### src/rtl/tx_msg_scheduler_if.sv
// Issue/completion channel between the message scheduler and the TX FSM.
interface tx_msg_scheduler_if #(
  parameter int unsigned NUM_MSGS   = 4,
  parameter int unsigned ADDR_WIDTH = 9
);
  localparam int unsigned ID_W = $clog2(NUM_MSGS);

  logic                  tx_valid;
  logic                  tx_ready;
  logic [ID_W-1:0]       tx_msg_id;
  logic [ADDR_WIDTH-1:0] tx_start_addr;
  logic                  tx_done;
  logic                  tx_abort;

  modport master (
    output tx_valid, tx_msg_id, tx_start_addr, tx_abort,
    input  tx_ready, tx_done
  );

  modport slave (
    input  tx_valid, tx_msg_id, tx_start_addr, tx_abort,
    output tx_ready, tx_done
  );
endinterface

### src/rtl/tx_msg_scheduler.sv
// Round-robin packet send scheduler: queues per-message triggers, issues one
// message at a time to the TX FSM and aborts sends that stall past TIMEOUT.
module tx_msg_scheduler #(
  parameter int unsigned NUM_MSGS   = 4,
  parameter int unsigned ADDR_WIDTH = 9,
  parameter int unsigned TIMEOUT    = 1024
) (
  input  logic                           clk,
  input  logic                           rst,
  input  logic [NUM_MSGS-1:0]            trigger_send,
  input  logic [NUM_MSGS*ADDR_WIDTH-1:0] pkt_start_addr,
  tx_msg_scheduler_if.master             tx,
  output logic [NUM_MSGS-1:0]            pending,
  output logic [NUM_MSGS-1:0]            done_status,
  input  logic [NUM_MSGS-1:0]            done_clear,
  output logic                           busy,
  output logic                           err_retrigger,
  output logic                           err_timeout
);

  localparam int unsigned ID_W  = $clog2(NUM_MSGS);
  localparam int unsigned TMR_W = $clog2(TIMEOUT);

  typedef enum logic [1:0] {
    IDLE      = 2'd0,
    ISSUE     = 2'd1,
    WAIT_DONE = 2'd2
  } state_t;

  state_t                state;
  logic [ID_W-1:0]       last_grant;
  logic [TMR_W-1:0]      timer;

  logic [ID_W-1:0]       sel_c;
  logic [ID_W-1:0]       idx_c;
  logic                  found_c;
  logic [ADDR_WIDTH-1:0] sel_addr_c;
  logic                  accept_c;
  logic [NUM_MSGS-1:0]   accept_mask_c;
  logic [NUM_MSGS-1:0]   done_set_c;

  // Round-robin pick: first pending bit after last_grant, wrapping.
  always_comb begin
    sel_c   = '0;
    idx_c   = '0;
    found_c = 1'b0;
    for (int unsigned i = 1; i <= NUM_MSGS; i++) begin
      idx_c = last_grant + ID_W'(i);
      if (!found_c && pending[idx_c]) begin
        sel_c   = idx_c;
        found_c = 1'b1;
      end
    end
    sel_addr_c = pkt_start_addr[sel_c*ADDR_WIDTH +: ADDR_WIDTH];
  end

  always_comb begin
    accept_c      = (state == ISSUE) && tx.tx_valid && tx.tx_ready;
    accept_mask_c = accept_c ? (NUM_MSGS'(1) << tx.tx_msg_id) : '0;
    done_set_c    = ((state == WAIT_DONE) && tx.tx_done) ?
                    (NUM_MSGS'(1) << tx.tx_msg_id) : '0;
  end

  always_ff @(posedge clk) begin
    if (rst) begin
      state            <= IDLE;
      last_grant       <= ID_W'(NUM_MSGS - 1);
      timer            <= '0;
      pending          <= '0;
      done_status      <= '0;
      busy             <= 1'b0;
      err_retrigger    <= 1'b0;
      err_timeout      <= 1'b0;
      tx.tx_valid      <= 1'b0;
      tx.tx_msg_id     <= '0;
      tx.tx_start_addr <= '0;
      tx.tx_abort      <= 1'b0;
    end else begin
      // A trigger landing on the message being accepted re-queues it.
      pending       <= (pending & ~accept_mask_c) | trigger_send;
      err_retrigger <= |(trigger_send & pending & ~accept_mask_c);
      done_status   <= (done_status & ~done_clear) | done_set_c;
      tx.tx_abort   <= 1'b0;
      err_timeout   <= 1'b0;

      case (state)
        IDLE: begin
          if (found_c) begin
            tx.tx_msg_id     <= sel_c;
            tx.tx_start_addr <= sel_addr_c;
            tx.tx_valid      <= 1'b1;
            busy             <= 1'b1;
            state            <= ISSUE;
          end
        end

        ISSUE: begin
          if (accept_c) begin
            tx.tx_valid <= 1'b0;
            last_grant  <= tx.tx_msg_id;
            timer       <= '0;
            state       <= WAIT_DONE;
          end
        end

        WAIT_DONE: begin
          if (tx.tx_done) begin
            busy  <= 1'b0;
            state <= IDLE;
          end else if (timer == TMR_W'(TIMEOUT - 1)) begin
            tx.tx_abort <= 1'b1;
            err_timeout <= 1'b1;
            busy        <= 1'b0;
            state       <= IDLE;
          end else begin
            timer <= timer + TMR_W'(1);
          end
        end

        default: begin
          tx.tx_valid <= 1'b0;
          busy        <= 1'b0;
          state       <= IDLE;
        end
      endcase
    end
  end

endmodule

### src/flat_wrapper.sv
// flat-port wrapper written by rule: the top's interface ports become plain ports
module tx_msg_scheduler_flat 
#(
  parameter int unsigned NUM_MSGS   = 4,
  parameter int unsigned ADDR_WIDTH = 9,
  parameter int unsigned TIMEOUT    = 1024
)
  (clk, rst, trigger_send, pkt_start_addr, pending, done_status, done_clear, busy, err_retrigger, err_timeout, tx_tx_valid, tx_tx_msg_id, tx_tx_start_addr, tx_tx_abort, tx_tx_ready, tx_tx_done);
  tx_msg_scheduler_if #(.NUM_MSGS(NUM_MSGS), .ADDR_WIDTH(ADDR_WIDTH)) tx_i ();
  input  logic clk;
  input  logic rst;
  input  logic [NUM_MSGS-1:0] trigger_send;
  input  logic [NUM_MSGS*ADDR_WIDTH-1:0] pkt_start_addr;
  output logic [NUM_MSGS-1:0] pending;
  output logic [NUM_MSGS-1:0] done_status;
  input  logic [NUM_MSGS-1:0] done_clear;
  output logic busy;
  output logic err_retrigger;
  output logic err_timeout;
  output wire logic [$bits(tx_i.tx_valid)-1:0] tx_tx_valid;
  output wire logic [$bits(tx_i.tx_msg_id)-1:0] tx_tx_msg_id;
  output wire logic [$bits(tx_i.tx_start_addr)-1:0] tx_tx_start_addr;
  output wire logic [$bits(tx_i.tx_abort)-1:0] tx_tx_abort;
  input wire logic [$bits(tx_i.tx_ready)-1:0] tx_tx_ready;
  input wire logic [$bits(tx_i.tx_done)-1:0] tx_tx_done;
  assign tx_tx_valid = tx_i.tx_valid;
  assign tx_tx_msg_id = tx_i.tx_msg_id;
  assign tx_tx_start_addr = tx_i.tx_start_addr;
  assign tx_tx_abort = tx_i.tx_abort;
  assign tx_i.tx_ready = tx_tx_ready;
  assign tx_i.tx_done = tx_tx_done;
  tx_msg_scheduler #(.NUM_MSGS(NUM_MSGS), .ADDR_WIDTH(ADDR_WIDTH), .TIMEOUT(TIMEOUT)) u_core (.clk(clk), .rst(rst), .trigger_send(trigger_send), .pkt_start_addr(pkt_start_addr), .tx(tx_i), .pending(pending), .done_status(done_status), .done_clear(done_clear), .busy(busy), .err_retrigger(err_retrigger), .err_timeout(err_timeout));
endmodule
### config.mk
export PLATFORM = ihp-sg13g2
export DESIGN_NAME = tx_msg_scheduler_flat
export DESIGN_NICKNAME = d
export VERILOG_FILES = /design/src/rtl/tx_msg_scheduler_if.sv /design/src/rtl/tx_msg_scheduler.sv /design/src/flat_wrapper.sv
export SDC_FILE = /design/constraint.sdc
export NUM_CORES = 1
export LEC_CHECK = 0
export BUFFER_PORTS_ARGS = -buffer_cell sg13g2_buf_2
export CORE_ASPECT_RATIO = 1.25
export CORE_MARGIN = 20
export CORE_UTILIZATION = 40
export DETAILED_ROUTE_END_ITERATION = 7
export HOLD_SLACK_MARGIN = 0.1
export MAX_ROUTING_LAYER = Metal4
export REMOVE_ABC_BUFFERS = 1
export SYNTH_ARGS = -nofsm -noshare
export SYNTH_HDL_FRONTEND = slang
export SYNTH_SLANG_ARGS = --single-unit
### constraint.sdc
create_clock -name clk -period 2.8 [get_ports clk]
set_input_delay 0.14 -clock clk [delete_from_list [all_inputs] [get_ports clk]]
set_output_delay 0.14 -clock clk [all_outputs]
set_load 0.1 [all_outputs]
==> metrics, run 1 <==
final core utilization between 50% and 60%; relative slew slack 75.2%; register area share after synthesis a little under half; max-fanout violation count 0; CP Class reg -> reg; Mapped Area about 0.0038 sq mm; Chip Width approximately 130 um; leakage approximately 0.29 uW; share of layout cells above drive strength 1 24.4%; synthesized flop and latch total 37; RSZ-0062 raised after global routing no; Setup TNS 0 ps; Crit path required time ~2900 ps; Layout area overhead 30.2%; f_max 599 MHz; TritonCTS clock tree built; synth unique cells 30; CTS HTree Levels 3; crit-path max FO 8; Final Hold Viols 0; largest net degree at the start of global routing 9; Hold Path Class in -> reg; worst slew pin tran about 620 ps; count leader, synth dfrbpq_1; num tapcells 0; drt total wl approximately 8000 um; n_diodes 0; Syn Inst Count 237; Layout Skew roughly 3.5 ps; Port Buffers between 70 and 80; Power Density between 200 and 300 mW/mm^2; final net count about 410; CP Launch Type register; fill count slightly above 500; die area approximately 0.019 sq mm; Metal2 usage in global routing between 10% and 20%; first-pass GRT wire length 12100 um; clock sinks 37; Placer Congestion between 0.7 and 0.8; Ports between 70 and 80; CP arrival around 1800 ps; most instantiated cells after synthesis 37 x dfrbpq_1, 27 x nor2_1, 25 x a21oi_1, 25 x nand2_1, 19 x mux2_1; DRT Pass-1 Iters 4; Initial Util between 40% and 50%; Clock Tree Buf Depth 2; max cap viols 0; Tcrit/Tclk final 59.7%; TritonCTS Buffers 9; via count roughly 2k; Worst-Skew Late Latency approximately 230 ps; grt ovf 0; register cell area after layout between 0.0015 and 0.002 sq mm; Synth area leaders dfrbpq_1 48%, mux2_1 9.1%, a21oi_1 6.0%; setup violators final 0; Syn. warnings 1; initial antenna violation count 0; post-CTS setup buffer count 0; via/cell ratio 5.36; Site Rows 28; Synth top area share between 40% and 50%; Initial DRC Count 107; vias in the first global route just under 2k; residual DRC count 0; Core ar. approximately 0.009 sq mm; status finished clean; Final ANT Viol Nets 0; final worst path period need approximately 1700 ps; Top FF cell, synth dfrbpq_1; max-slew violation count 0; post-synth top area cell dfrbpq_1; detailed placement HPWL between 6000 and 7000 um; GR Util All Layers under 10%; GR Metal4 Demand/Resource 0%; Metal3 GRT Util under 10%; VDD IR max around 0.0029 V; Avg WL per Cell 21.5 um; clock slew seen by the registers of the worst setup and hold paths about 40 ps; crit end category register; Mapped Avg Cell Area ~16 sq um; die height between 100 and 150 um; gr busiest metal Metal2; Root Driver buf_4; Multi-input gate area 0.00180 sq mm
## per-layer routing
layer	wire, um	share of wire, %
Metal5	0	0
Metal4	151	1.9
Metal3	3720	47
Metal2	3990	51
## registers in the layout (all words and copies together), names as in the netlist
signal / cells
u_core.err_retrigger: 1
u_core.err_timeout: 1
u_core.state: 2
u_core.tx.tx_msg_id: 2
u_core.tx.tx_valid: 1
u_core.last_grant: 2
u_core.tx.tx_start_addr: 9
u_core.pending: 4
u_core.timer: 10
u_core.busy: 1
u_core.done_status: 4
## layout make-up
type / count / share of cell area [%]
tie cells: 37 / 5.45
clock inverters: 3 / 0.332
repair buffers: 92 / 17.3
multi-input cells: 178 / 36.5
flip-flops and latches: 37 / 36.8
clock buffers: 9 / 2.65
inverters: 9 / 0.995
## worst paths after layout
check / startpoint / to / slack [ps] / cells past startpoint
worst max-delay path: u_core.pending[2]$_SDFF_PP0_ / u_core.tx.tx_start_addr[3]$_SDFFE_PP0P_ / 1130 / 6
worst min-delay path: done_clear[0] / u_core.done_status[0]$_SDFF_PP0_ / 120 / 3
worst max register to register: u_core.pending[2]$_SDFF_PP0_ / u_core.tx.tx_start_addr[3]$_SDFFE_PP0P_ / 1130 / 6
worst min register to register: u_core.timer[9]$_SDFFE_PP0P_ / u_core.err_timeout$_SDFF_PP0_ / 300 / 2
## critical path, stage by stage (launching register included)
cell and delay (ps):
dfrbpq_1 250, o21ai_1 100, a221oi_1 510, buf_1 310, mux2_1 210, a22oi_1 100, nand2_1 70
## what timing repair did
| item | 4_1_cts | 5_1_grt |
|---|---|---|
| resized for setup | 0 | 0 |
| hold buffers | 6 | 0 |
| endpoints found under the hold margin | 6 | 0 |
| setup endpoints to repair | 0 | 0 |
## stage by stage
stage          hold WS, ps  power, uW  setup WS, ps  cell area (sq um)  cells
6_report               117       1300          1130               4920    365
3_3_place_gp           278       1060          1200               4680    347
5_1_grt                113       1350           949               4920    365
2_1_floorplan          190        983           615               3930    261
3_5_place_dp           279       1060          1120               4680    347
4_1_cts                101       1310          1100               4920    365
## power breakdown
| group | internal, uW | switching, uW | total (uW) |
|---|---|---|---|
| registers | 755 | 16.8 | 771 |
| clock network | 121 | 124 | 245 |
| logic | 93.2 | 190 | 283 |
## cell usage in the layout (no fill, tap or decap), drive strengths merged
cell          n
nor4          2
nor2         30
or3           1
nand2        25
inv          12
dlygate4sd3   6
or2           2
dfrbpq       37
o21ai        12
a221oi        3
a21oi        27
and3          1
nand3        11
buf          95
and2          3
a22oi        11
nor3          6
mux2         19
nor2b         7
nand3b        2
nand4         8
tiehi        37
nand2b        8
## kinds of logic (layout without fill, tap and decap cells)
family                 after synthesis  in the layout  share of synthesized area (%)
and+or+nand+nor                    106            106                           24.4
AOI/OAI and AO/OA                   53             53                           13.9
DFF                                 37             37                           47.9
buffers and inverters               21            113                           4.41
muxes                               19             19                           9.11
other                                1             37                          0.192
(Power assumes the default switching activity.)
==> inputs of run 2 (changes only) <==
--- a/config.mk
+++ b/config.mk
@@ -12,6 +12,7 @@
 export DETAILED_ROUTE_END_ITERATION = 7
 export HOLD_SLACK_MARGIN = 0.1
 export MAX_ROUTING_LAYER = Metal4
+export PLACE_DENSITY = 0.67
 export REMOVE_ABC_BUFFERS = 1
 export SYNTH_ARGS = -nofsm -noshare
 export SYNTH_HDL_FRONTEND = slang
==> constraint.sdc (replaced) <==
create_clock -name clk -period 1.5 [get_ports clk]
set_input_delay 0.075 -clock clk [delete_from_list [all_inputs] [get_ports clk]]
set_output_delay 0.075 -clock clk [all_outputs]
set_load 0.1 [all_outputs]
==> metrics, run 2 (same netlist as run 1, synthesis figures left out) <==
status finished clean; via count 1999 (+2.1%); Site Rows 28 (unchanged); Crit path required time 1610 ps (-1300 ps); commonest non-fill, non-tap cell in the layout buf_2; relative slew slack 90.1% (+15 points); CP arrival 1450 ps (-330 ps); CP Class reg -> reg; hold_sp pkt_start_addr[23]; die height 149 um (unchanged); sequential power share 59.4% (about the same); Initial Util 41.4% (unchanged); TritonCTS clock tree built; largest net degree at the start of global routing 9 (unchanged); Avg WL per Cell 20.5 um (-5.0%); CP top delay family buffers and inverters; VDD IR max 0.00491 V (+67%); Largest regs u_core.timer: 10 flops, u_core.tx.tx_start_addr: 9 flops; crit-path cells nor2_1 > o21ai_1 > a221oi_1 > buf_2 > buf_1 > mux2_1 > a22oi_1 > nand2_1; Layout Skew 4.36 ps (+0.825 ps); final worst path period need 1340 ps (-335 ps); DP Area 0.00473 sq mm (+1.1%); max-fanout violation count 0 (unchanged); Top reg by flops u_core.timer; Worst-Skew Late Latency 230 ps (about the same); max reg flops 10 (unchanged); internal power 1820 uW (+87%); Tcrit/Tclk final 89.1% (+29 points); sw frac 25.4% (-0.078 points); grt ovf 0 (unchanged); Chip Width 127 um (unchanged); share of layout cells above drive strength 1 23.7% (-0.64 points); Power Density 478 mW/mm^2 (+81%); combinational fraction of design power 21.9% (about the same); drt total wl 7760 um (-1.3%); reg2reg setup slack 160 ps (-970 ps); crit end category register; Hold Crit Depth 4 (+1); final core utilization 55.7% (+1.8 points); crit-path max FO 7 (-1); n_diodes 0 (unchanged); post-CTS setup buffer count 0 (unchanged); Buf/Inv on CP 2 (+1); DRT Pass-1 Iters 4 (unchanged); max-slew violation count 0 (unchanged); leakage 0.281 uW (-3.0%); setup violators final 0 (unchanged); worst-case reg-to-reg path depth 8 (+2); CP Launch Type register; final net count 426 (+3.4%); Root Driver buf_4; Hold Path Class in -> reg; CTS HTree Levels 3 (unchanged); num tapcells 0 (unchanged); TritonCTS Buffers 9 (unchanged); Final Hold Viols 0 (unchanged); fill count 510 (-0.97%); post-route design area 0.00509 sq mm (+3.4%); R2R Path Start u_core.pending[1]$_SDFF_PP0_; hold endpoint u_core.tx.tx_start_addr[5]$_SDFFE_PP0P_; Sw Pwr 617 uW (+87%); Multi-input gate area 0.00180 sq mm (unchanged); detailed placement HPWL 6190 um (-2.2%); crit-path max cell delay 230 ps (-280 ps); Initial DRC Count 69 (-36%); via/cell ratio 5.27 (-1.7%); max cap viols 0 (unchanged); Core ar. 0.00914 sq mm (unchanged); first-pass GRT wire length 12200 um (+0.82%); Final ANT Viol Nets 0 (unchanged); Clock Tree Buf Depth 2 (unchanged); RSZ-0062 raised after global routing no; Port Buffers 71 (unchanged); register cell area after layout 0.00181 sq mm (unchanged); Setup TNS 0 ps (unchanged); initial antenna violation count 0 (unchanged); die area 0.0189 sq mm (unchanged); residual DRC count 0 (unchanged); Placer Congestion 0.775 (+8.7%); Worst R2R End u_core.tx.tx_start_addr[7]$_SDFFE_PP0P_; slowest cell on the critical path dfrbpq_1; most frequent cells in the layout 72 x buf_2, 37 x dfrbpq_1, 37 x tiehi, 27 x nor2_1; worst slew pin tran 249 ps (-372 ps); Layout area overhead 34.6%; clock sinks 37 (unchanged); clock slew seen by the registers of the worst setup and hold paths 40 ps (about the same); GR Util All Layers 8.19% (-0.053 points); Clock Power Share 18.7% (-0.2 points); f_max 749 MHz (+25%); critical path launch point u_core.pending[1]$_SDFF_PP0_; vias in the first global route 2065 (+3.9%); Ports 72 (unchanged)
## run 2: area by class of cell
| class | instances | share of cell area [%] |
|---|---|---|
| Clock inverter | 3 | 0.321 |
| Clock buffer | 9 | 2.57 |
| Inverter | 9 | 0.962 |
| Tie cell | 37 | 5.27 |
| Multi-Input combinational cell | 178 | 35.3 |
| Sequential cell | 37 | 35.6 |
| Timing Repair Buffer | 106 | 20.0 |
## run 2: stage by stage
step | setup WS, ps | power, uW | std cells | hold slack, ps
after floorplan | -685 | 1830 | 261 | 125
after CTS | 169 | 2450 | 379 | 112
after global routing | 52.8 | 2520 | 379 | 114
after global placement | 200 | 1980 | 354 | 257
after detailed placement | 176 | 1980 | 354 | 259
final | 164 | 2430 | 379 | 122
## run 2: layer usage
metal / track usage (%) / up-vias / wire (um) / share of wire [%]
Metal5: - / - / 0 / 0
Metal4: 0 / 0 / 105 / 1.4
Metal3: 10.4 / 23 / 3910 / 50
Metal2: 13.5 / 870 / 3740 / 48
Metal1: - / 1106 / - / -
## run 2: worst max-delay path by stage
| stage | endpoint | slack [ps] | cells past startpoint |
|---|---|---|---|
| after floorplan | u_core.tx.tx_start_addr[2]$_SDFFE_PP0P_ | -680 | 5 |
| after global placement | u_core.tx.tx_start_addr[5]$_SDFFE_PP0P_ | 200 | 8 |
| after detailed placement | u_core.tx.tx_start_addr[8]$_SDFFE_PP0P_ | 180 | 8 |
| after CTS | u_core.tx.tx_start_addr[7]$_SDFFE_PP0P_ | 170 | 8 |
| after global routing | u_core.tx.tx_start_addr[8]$_SDFFE_PP0P_ | 50 | 8 |
| final | u_core.tx.tx_start_addr[7]$_SDFFE_PP0P_ | 160 | 8 |
## run 2: repair_timing
item | in CTS | in global routing
hold buffers | 13 | 0
gates resized for setup | 0 | 0
endpoints found under the hold margin | 10 | 0
## run 2: worst min-delay path: cells and delay by family
family	cells	cell delay [ps]
multiplexers	1	110
AND/OR/NAND/NOR	2	80
buffers and inverters	1	60
## run 2: power by group through the flow
stage	sequential [uW]	combinational (uW)	clock, uW
2_1_floorplan	1660	179	0
3_3_place_gp	1460	516	0
3_5_place_dp	1460	517	0
4_1_cts	1450	532	474
5_1_grt	1450	565	507
6_report	1450	532	455
==> inputs of run 3 (changes only) <==
--- a/config.mk
+++ b/config.mk
@@ -8,11 +8,11 @@
 export BUFFER_PORTS_ARGS = -buffer_cell sg13g2_buf_2
 export CORE_ASPECT_RATIO = 1.25
 export CORE_MARGIN = 20
-export CORE_UTILIZATION = 40
+export CORE_UTILIZATION = 47
 export DETAILED_ROUTE_END_ITERATION = 7
 export HOLD_SLACK_MARGIN = 0.1
 export MAX_ROUTING_LAYER = Metal4
-export PLACE_DENSITY = 0.67
+export PLACE_DENSITY = 0.77
 export REMOVE_ABC_BUFFERS = 1
 export SYNTH_ARGS = -nofsm -noshare
 export SYNTH_HDL_FRONTEND = slang
==> metrics, run 3 (same netlist as run 1, synthesis figures left out) <==
status finished clean; worst slew pin tran 306 ps (+57.2 ps); Site Rows 25 (-11%); CP Launch Type register; Chip Width 120 um (-5.3%); internal power 1820 uW (+0.23%); DRT Pass-1 Iters 4 (unchanged); slowest cell on the critical path dlygate4sd3_1; TritonCTS clock tree built; residual DRC count 0 (unchanged); CP arrival 1490 ps (+40 ps); Initial Util 50.2% (+8.9 points); CP top delay family buffers and inverters; detailed placement HPWL 6370 um (+3.0%); commonest non-fill, non-tap cell in the layout buf_2; relative slew slack 87.8% (-2.3 points); max-fanout violation count 0 (unchanged); vias in the first global route 2065 (unchanged); crit-path cells nor2b_2 > buf_1 > nand4_1 > a21oi_1 > dlygate4sd3_1; wl on Metal2 4470 um (+20%); final setup margin 123 ps (-40.9 ps); Largest regs u_core.timer: 10 flops, u_core.tx.tx_start_addr: 9 flops; Ports 72 (unchanged); crit-path max cell delay 380 ps (+150 ps); CTS HTree Levels 3 (unchanged); sw frac 25.5% (+0.16 points); Crit path required time 1610 ps (about the same); max-slew violation count 0 (unchanged); Layout Skew 4.06 ps (-0.301 ps); GR Util All Layers 9.65% (+1.5 points); final net count 425 (-0.23%); largest net degree at the start of global routing 9 (unchanged); die height 140 um (-5.7%); RSZ-0062 raised after global routing no; post-layout total power 2440 uW (+0.45%); Place WS 110 ps (-65.4 ps); Clock Power Share 18.6% (about the same); crit end category register; Final Hold Viols 0 (unchanged); Hold WS 118 ps (-4.49 ps); Initial DRC Count 115 (+67%); Tcrit/Tclk final 91.8% (+2.7 points); sequential power share 59.2% (-0.2 points); Root Driver buf_4; post-route design area 0.00511 sq mm (+0.39%); Hold Path Class in -> reg; Core ar. 0.00753 sq mm (-18%); most frequent cells in the layout 75 x buf_2, 37 x dfrbpq_1, 37 x tiehi, 27 x nor2_1; final worst path period need 1380 ps (+40.9 ps); Multi-input gate area 0.00180 sq mm (+0.20%); Placer Congestion 0.718 (-7.4%); drt total wl 8250 um (+6.3%); Sw Pwr 624 uW (+1.1%); grt ovf 0 (unchanged); Clock Tree Buf Depth 2 (unchanged); Layout area overhead 35.1%; Metal4 wire length 102 um (-2.9%); hold_sp pkt_start_addr[32]; Final ANT Viol Nets 0 (unchanged); VDD IR max 0.00253 V (-49%); leakage 0.182 uW (-35%); DR WL Metal3 3670 um (-6.1%); Power Density 478 mW/mm^2 (about the same); initial antenna violation count 0 (unchanged); CP Class reg -> reg; max cap viols 0 (unchanged); first-pass GRT wire length 12800 um (+4.5%); die area 0.0169 sq mm (-11%); TritonCTS Buffers 9 (unchanged); combinational fraction of design power 22.2% (+0.3 points); setup violators final 0 (unchanged); Top reg by flops u_core.timer; clock sinks 37 (unchanged); fill count 373 (-27%); via/cell ratio 5.35 (+1.4%); Worst-Skew Late Latency 230 ps (about the same); clock slew seen by the registers of the worst setup and hold paths 40 ps (about the same); share of layout cells above drive strength 1 24.9% (+1.1 points); Buf/Inv on CP 2 (unchanged); Port Buffers 71 (unchanged); Avg WL per Cell 21.8 um (+6.6%); R2R Path Start u_core.state[1]$_SDFFE_PP0P_; n_diodes 0 (unchanged); DP Area 0.00471 sq mm (-0.54%); max reg flops 10 (unchanged); via count 2021 (+1.1%); num tapcells 0 (unchanged); crit-path max FO 7 (unchanged); Setup TNS 0 ps (unchanged); f_max 726 MHz (-3.0%); register cell area after layout 0.00181 sq mm (unchanged); critical path launch point u_core.state[1]$_SDFFE_PP0P_
## run 3: stage by stage
| stage | instances | util [%] |
|---|---|---|
| 2_1_floorplan | 261 | - |
| 3_3_place_gp | 350 | 62.5 |
| 3_5_place_dp | 350 | 62.5 |
| 4_1_cts | 376 | 67.5 |
| 5_1_grt | 378 | 67.9 |
| 6_report | 378 | 67.9 |
## run 3: cell type report
cell class | instances | area share, %
tie cells | 37 | 5.25
clock inverters | 3 | 0.319
clock buffers | 9 | 2.56
repair buffers | 105 | 20.2
inverters | 9 | 0.958
flip-flops and latches | 37 | 35.5
multi-input cells | 178 | 35.2
## run 3: final timing paths
path,endpoint,slack [ps],cells past startpoint
worst min-delay path,u_core.tx.tx_start_addr[5]$_SDFFE_PP0P_,120,4
worst min register to register,u_core.err_timeout$_SDFF_PP0_,290,2
worst max-delay path,u_core.done_status[3]$_SDFF_PP0_,120,5
worst max register to register,u_core.done_status[3]$_SDFF_PP0_,120,5
## run 3: worst min-delay path, delay by kind of cell
kind / cells / cell delay (ps)
multiplexers: 1 / 110
AND/OR/NAND/NOR: 2 / 80
buffers and inverters: 1 / 60
## run 3: what timing repair did
item                                    CTS  global route
hold buffers                             14             1
endpoints found under the setup margin    0             4
setup buffers                             0             1
gates resized for setup                   0             1
hold endpoints to repair                 13             1
## run 3: metal layers
| metal | vias up | GRT usage [%] | share of wire [%] |
|---|---|---|---|
| Metal1 | 1100 | - | - |
| Metal2 | 893 | 17.5 | 54 |
| Metal3 | 28 | 11.0 | 45 |
| Metal4 | 0 | 0 | 1.2 |
| Metal5 | - | - | 0 |
## run 3: power groups by stage
stage	sequential (uW)	clock (uW)	combinational (uW)
finish	1450	454	543
global route	1450	507	575
CTS	1440	469	538
detailed placement	1460	0	520
global placement	1460	0	514
floorplan	1660	0	179
